### src/rtl/kbd_event_ctrl_if.sv
// Bus between the keyboard-event controller and its surroundings: adapter
// key level inputs, CPU read/clear strobes and the FIFO status/data outputs.
interface kbd_event_ctrl_if #(
  parameter int DEPTH = 8
);
  localparam int CW = $clog2(DEPTH) + 1;

  logic [6:0]    key_data;
  logic          key_status;
  logic          rd_en;
  logic          clr_ovf;
  logic [6:0]    rd_data;
  logic          empty;
  logic          full;
  logic [CW-1:0] count;
  logic          overflow;

  modport master (
    output key_data, key_status, rd_en, clr_ovf,
    input  rd_data, empty, full, count, overflow
  );

  modport slave (
    input  key_data, key_status, rd_en, clr_ovf,
    output rd_data, empty, full, count, overflow
  );
endinterface

### src/rtl/kbd_event_ctrl.sv
// Key-event scheduler: turns level-style key inputs into press events with
// typematic auto-repeat, queues them in a show-ahead FIFO drained by the CPU,
// and flags dropped events with a sticky overflow bit.
module kbd_event_ctrl #(
  parameter int DEPTH        = 8,
  parameter int REPEAT_DELAY = 500000,
  parameter int REPEAT_RATE  = 100000
) (
  input logic             clk,
  input logic             rst,
  kbd_event_ctrl_if.slave bus
);
  localparam int AW   = $clog2(DEPTH);
  localparam int CW   = AW + 1;
  localparam int RMAX = (REPEAT_DELAY > REPEAT_RATE) ? REPEAT_DELAY : REPEAT_RATE;
  localparam int RW   = (RMAX > 1) ? $clog2(RMAX) : 1;
  localparam logic [RW-1:0] DLY_LD  = RW'((REPEAT_DELAY > 0) ? REPEAT_DELAY - 1 : 0);
  localparam logic [RW-1:0] RATE_LD = RW'((REPEAT_RATE  > 0) ? REPEAT_RATE  - 1 : 0);

  typedef enum logic [1:0] {IDLE, DELAY, REPEAT} state_t;

  logic [6:0]    cur_data, prv_data;
  logic          cur_stat, prv_stat;
  logic          press_ev;

  state_t        state_q, state_d;
  logic [RW-1:0] rcnt_q, rcnt_d;
  logic          push;

  logic [6:0]    mem [DEPTH];
  logic [AW-1:0] wptr, rptr;
  logic [CW-1:0] cnt;
  logic          ovf;
  logic          do_pop, do_push, drop;

  // Register the adapter outputs and keep the previous sample for edge detection.
  always_ff @(posedge clk) begin
    if (rst) begin
      cur_data <= '0;
      cur_stat <= 1'b0;
      prv_data <= '0;
      prv_stat <= 1'b0;
    end else begin
      prv_data <= cur_data;
      prv_stat <= cur_stat;
      cur_data <= bus.key_data;
      cur_stat <= bus.key_status;
    end
  end

  // New press or rollover to a different mapped key.
  assign press_ev = cur_stat && (cur_data != '0) && (!prv_stat || (cur_data != prv_data));

  // Repeat FSM state and delay/rate counter.
  always_ff @(posedge clk) begin
    if (rst) begin
      state_q <= IDLE;
      rcnt_q  <= '0;
    end else begin
      state_q <= state_d;
      rcnt_q  <= rcnt_d;
    end
  end

  // Next state: release beats everything, a press restarts the delay timer.
  always_comb begin
    state_d = state_q;
    rcnt_d  = rcnt_q;
    if (!cur_stat) begin
      state_d = IDLE;
      rcnt_d  = '0;
    end else if (press_ev) begin
      if (REPEAT_DELAY > 0) begin
        state_d = DELAY;
        rcnt_d  = DLY_LD;
      end else begin
        state_d = IDLE;
      end
    end else begin
      case (state_q)
        DELAY, REPEAT: begin
          if (rcnt_q == '0) begin
            state_d = REPEAT;
            rcnt_d  = RATE_LD;
          end else begin
            rcnt_d = rcnt_q - RW'(1);
          end
        end
        default: ;
      endcase
    end
  end

  // Push request: every press, plus each expiry of the repeat timer while held.
  always_comb begin
    push = 1'b0;
    if (press_ev)
      push = 1'b1;
    else if (cur_stat && (state_q != IDLE) && (rcnt_q == '0))
      push = 1'b1;
  end

  // A same-cycle pop frees a slot, so a push into a full FIFO is still taken.
  assign do_pop  = bus.rd_en && (cnt != '0);
  assign do_push = push && ((cnt != CW'(DEPTH)) || do_pop);
  assign drop    = push && !do_push;

  // FIFO pointers, occupancy and sticky overflow (set beats clear).
  always_ff @(posedge clk) begin
    if (rst) begin
      wptr <= '0;
      rptr <= '0;
      cnt  <= '0;
      ovf  <= 1'b0;
    end else begin
      if (do_push) wptr <= wptr + AW'(1);
      if (do_pop)  rptr <= rptr + AW'(1);
      case ({do_push, do_pop})
        2'b10:   cnt <= cnt + CW'(1);
        2'b01:   cnt <= cnt - CW'(1);
        default: ;
      endcase
      if (drop)
        ovf <= 1'b1;
      else if (bus.clr_ovf)
        ovf <= 1'b0;
    end
  end

  // Storage array; contents are don't-care until written.
  always_ff @(posedge clk) begin
    if (do_push) mem[wptr] <= cur_data;
  end

  assign bus.empty    = (cnt == '0);
  assign bus.full     = (cnt == CW'(DEPTH));
  assign bus.count    = cnt;
  assign bus.overflow = ovf;
  assign bus.rd_data  = (cnt == '0) ? 7'h00 : mem[rptr];
endmodule

### src/flat_wrapper.sv
// flat-port wrapper written by rule: the top's interface ports become plain ports
module kbd_event_ctrl_flat 
#(
  parameter int DEPTH        = 8,
  parameter int REPEAT_DELAY = 500000,
  parameter int REPEAT_RATE  = 100000
)
  (clk, rst, bus_key_data, bus_key_status, bus_rd_en, bus_clr_ovf, bus_rd_data, bus_empty, bus_full, bus_count, bus_overflow);
  kbd_event_ctrl_if #(.DEPTH(DEPTH)) bus_i ();
  input logic clk;
  input logic rst;
  input wire logic [$bits(bus_i.key_data)-1:0] bus_key_data;
  input wire logic [$bits(bus_i.key_status)-1:0] bus_key_status;
  input wire logic [$bits(bus_i.rd_en)-1:0] bus_rd_en;
  input wire logic [$bits(bus_i.clr_ovf)-1:0] bus_clr_ovf;
  output wire logic [$bits(bus_i.rd_data)-1:0] bus_rd_data;
  output wire logic [$bits(bus_i.empty)-1:0] bus_empty;
  output wire logic [$bits(bus_i.full)-1:0] bus_full;
  output wire logic [$bits(bus_i.count)-1:0] bus_count;
  output wire logic [$bits(bus_i.overflow)-1:0] bus_overflow;
  assign bus_i.key_data = bus_key_data;
  assign bus_i.key_status = bus_key_status;
  assign bus_i.rd_en = bus_rd_en;
  assign bus_i.clr_ovf = bus_clr_ovf;
  assign bus_rd_data = bus_i.rd_data;
  assign bus_empty = bus_i.empty;
  assign bus_full = bus_i.full;
  assign bus_count = bus_i.count;
  assign bus_overflow = bus_i.overflow;
  kbd_event_ctrl #(.DEPTH(DEPTH), .REPEAT_DELAY(REPEAT_DELAY), .REPEAT_RATE(REPEAT_RATE)) u_core (.clk(clk), .rst(rst), .bus(bus_i));
endmodule
### config.mk
export PLATFORM = ihp-sg13g2
export DESIGN_NAME = kbd_event_ctrl_flat
export DESIGN_NICKNAME = d
export VERILOG_FILES = /design/src/rtl/kbd_event_ctrl_if.sv /design/src/rtl/kbd_event_ctrl.sv /design/src/flat_wrapper.sv
export SDC_FILE = /design/constraint.sdc
export NUM_CORES = 1
export LEC_CHECK = 0
export BUFFER_PORTS_ARGS = -buffer_cell sg13g2_buf_1
export CAP_MARGIN = 40
export CORE_ASPECT_RATIO = 0.5
export CORE_UTILIZATION = 60
export DETAILED_ROUTE_END_ITERATION = 10
export PLACE_DENSITY = 0.83
export SLEW_MARGIN = 10
export SYNTH_ARGS = -nofsm -noshare
export SYNTH_HDL_FRONTEND = slang
export SYNTH_SLANG_ARGS = --single-unit
### constraint.sdc
create_clock -name clk -period 1.9 [get_ports clk]
set_input_delay 0.38 -clock clk [delete_from_list [all_inputs] [get_ports clk]]
set_output_delay 0.38 -clock clk [all_outputs]
set_load 0.005 [all_outputs]
==> run metrics <==
outcome=complete, but fails checks; violated checks=max-fanout violations; H-tree depth=4; vias in the first global route=3,403; WL Metal2=8180 um; area leader, netlist=dfrbpq_1; Area Growth Syn to Fin=18.5%; Die H=122 um; TritonCTS clock tree=built; core box area=0.0145 mm^2; synth warn=1; RSZ-0062 raised after global routing=no; final wirelength=14,200 um; CTS sink cnt=between 100 and 150; DP HPWL=~10,000 um; Avg WL per Cell=24.7 um; PD cells=515 mW/mm^2; clock tree buffer depth=2; CP Launch Type=register; Skew-Pair Late Insertion Delay=0.30 ns; root buffer cell=buf_8; crit share post-route=94.1%; n_diodes=0; CTS Buf Count=17; final hold vios=0; post-route ant nets=0; minimum clock period=1.79 ns; critical path class=reg2reg; max-fanout violation count=1; Max Transition Viols Final=0; worst path required time=about 2.1 ns; routability cong.=0.465; FF+latch count, synth=107; clock-pin slew on the worst setup and hold paths=0.03 ns; Hold-fix buffers, CTS=0; Worst Tran Pin Value=~0.36 ns; share of the synthesized area in the top cell type=57.2%; Syn Area/Cell=around 22 um^2; post-DR vias/cell=5.66; fmax=559 MHz; Final Util=75.0%; max-cap violations=0; Synth area leaders=dfrbpq_1, mux2_1, mux4_1; Pre-antenna DRT Iters=4; Metal4 wire length=136 um; CP Max Fanout=8; Final Skew=0.00571 ns; gr usage total=7.88%; crit path DAT=1.97 ns; slowest CP cell=and4_2; number of remaining DRC errors=0; Cell Chain, Critical Path=nor4_2, and4_2, nand4_1, a21oi_2, buf_1, nand4_1, buf_1, mux2_1; Final setup viols=0; DIE AREA=~0.026 mm^2; Leak Pwr=a little under 0.3 uW; Hold Crit Class=in2reg; largest net degree at the start of global routing=17; Crit. End Element=register; Max VDD drop=6.63 mV; Starting Density=63.2%; Rows=22; Netlist Area Pre-Place=0.00916 mm^2; Vias=3,249; I/O Pins=26; Seq/Total Area, Yosys=57.2%; initial DRC count=210; Layout fillers=567; die width=210 um; global route total overflow=0; share of layout cells above drive strength 1=5.05%; Max stage delay on crit path=between 0.2 and 0.25 ns; synth unique cells=35; post-synthesis cell count=418; WL Metal3=5890 um; initial antenna violation count=0; commonest non-fill, non-tap cells in the layout=dfrbpq_1, tiehi, mux2_1; first-pass GRT wire length=roughly 23,000 um; Final TNS setup=0 ns; Top FF cell, synth=dfrbpq_1; nets=a little under 600; PortBufs=25; # Taps=0; Rel. slew slack=85.5%
[stage by stage]
| step | hold slack (ns) | total power, uW | std cells | instance area, um^2 | worst slack [ns] |
|---|---|---|---|---|---|
| 4_1_cts | 0.214 | 5620 | 573 | 10900 | 0.0818 |
| 2_1_floorplan | 0.290 | 3610 | 524 | 9930 | 0.396 |
| 5_1_grt | 0.204 | 5760 | 574 | 10900 | 0.00248 |
| 3_5_place_dp | 0.305 | 3710 | 551 | 10100 | 0.113 |
| 3_3_place_gp | 0.301 | 3700 | 551 | 10100 | 0.174 |
| 6_report | 0.226 | 5600 | 574 | 10900 | 0.112 |
[kinds of logic after synthesis]
group	count (synthesis)	synth area share [%]
compound gates	47	4.97
mux	73	17.5
other cells	1	0.0792
flops	107	57.2
simple gates	121	12.3
xor+xnor	24	3.80
buf+inv	45	4.18
[cells in the mapped netlist, types with 6 or more instances]
cell      instances
inv_1            12
nor3_1            9
xnor2_1          15
nand2b_1         14
nand3_1           9
nand2_1          17
buf_4             7
buf_2             6
mux4_1           14
dfrbpq_1        107
nor2b_1          20
nor2_1           23
nand4_1           7
mux2_1           59
xor2_1            9
o21ai_1           7
buf_1            19
a21oi_1          32
[worst max-delay path: cells and delay by family (launching register included)]
kind	cells	cell delay, ns
mux	1	0.18
compound gates	1	0.14
simple gates	4	0.74
buf+inv	2	0.40
flops	1	0.21
[report_power, final]
group          internal [uW]  switching (uW)
registers               3250            72.9
clock network           1270             635
logic                    197             179
[sequential cells by signal, summed over array words and instances, names as in the netlist, named ones only]
register	flops
u_core.bus.count	4
u_core.wptr	3
u_core.state_q	2
u_core.cur_stat	1
u_core.cur_data	7
u_core.rcnt_q	19
u_core.prv_data	7
u_core.mem	56
u_core.bus.overflow	1
u_core.prv_stat	1
u_core.rptr	3
[worst paths after layout]
| kind | end | slack (ns) | start | cells past startpoint |
|---|---|---|---|---|
| hold / removal | u_core.cur_data[1] | 0.23 | bus_key_data[1] | 2 |
| setup reg to reg | u_core.mem[6][2] | 0.11 | u_core.rcnt_q[5] | 8 |
| setup / recovery | u_core.mem[6][2] | 0.11 | u_core.rcnt_q[5] | 8 |
| hold reg to reg | u_core.rcnt_q[17] | 0.31 | u_core.rcnt_q[18] | 2 |
[layout make-up]
type                       instances  area [um^2]  area share (%)
tie                              107          777            7.15
clock buffer                      17          749            6.90
multi-input combinational        265         3530            32.5
timing repair buffer              61          470            4.33
inverter                          12         65.3           0.601
sequential                       107         5240            48.3
clock inverter                     5         27.2           0.251
[timing repair]
action                     CTS  global route
resized for setup            0             3
setup buffers                0             1
setup endpoints to repair    0            23
hold endpoints to repair     0             0
[routing by layer]
layer	vias up	part of all wire (%)	track usage (%)
Metal1	1757	-	-
Metal2	1461	58	21.7
Metal3	31	41	11.3
Metal4	0	0.96	0.0926
Metal5	-	0	0
Power figures use the tool's default switching activity.
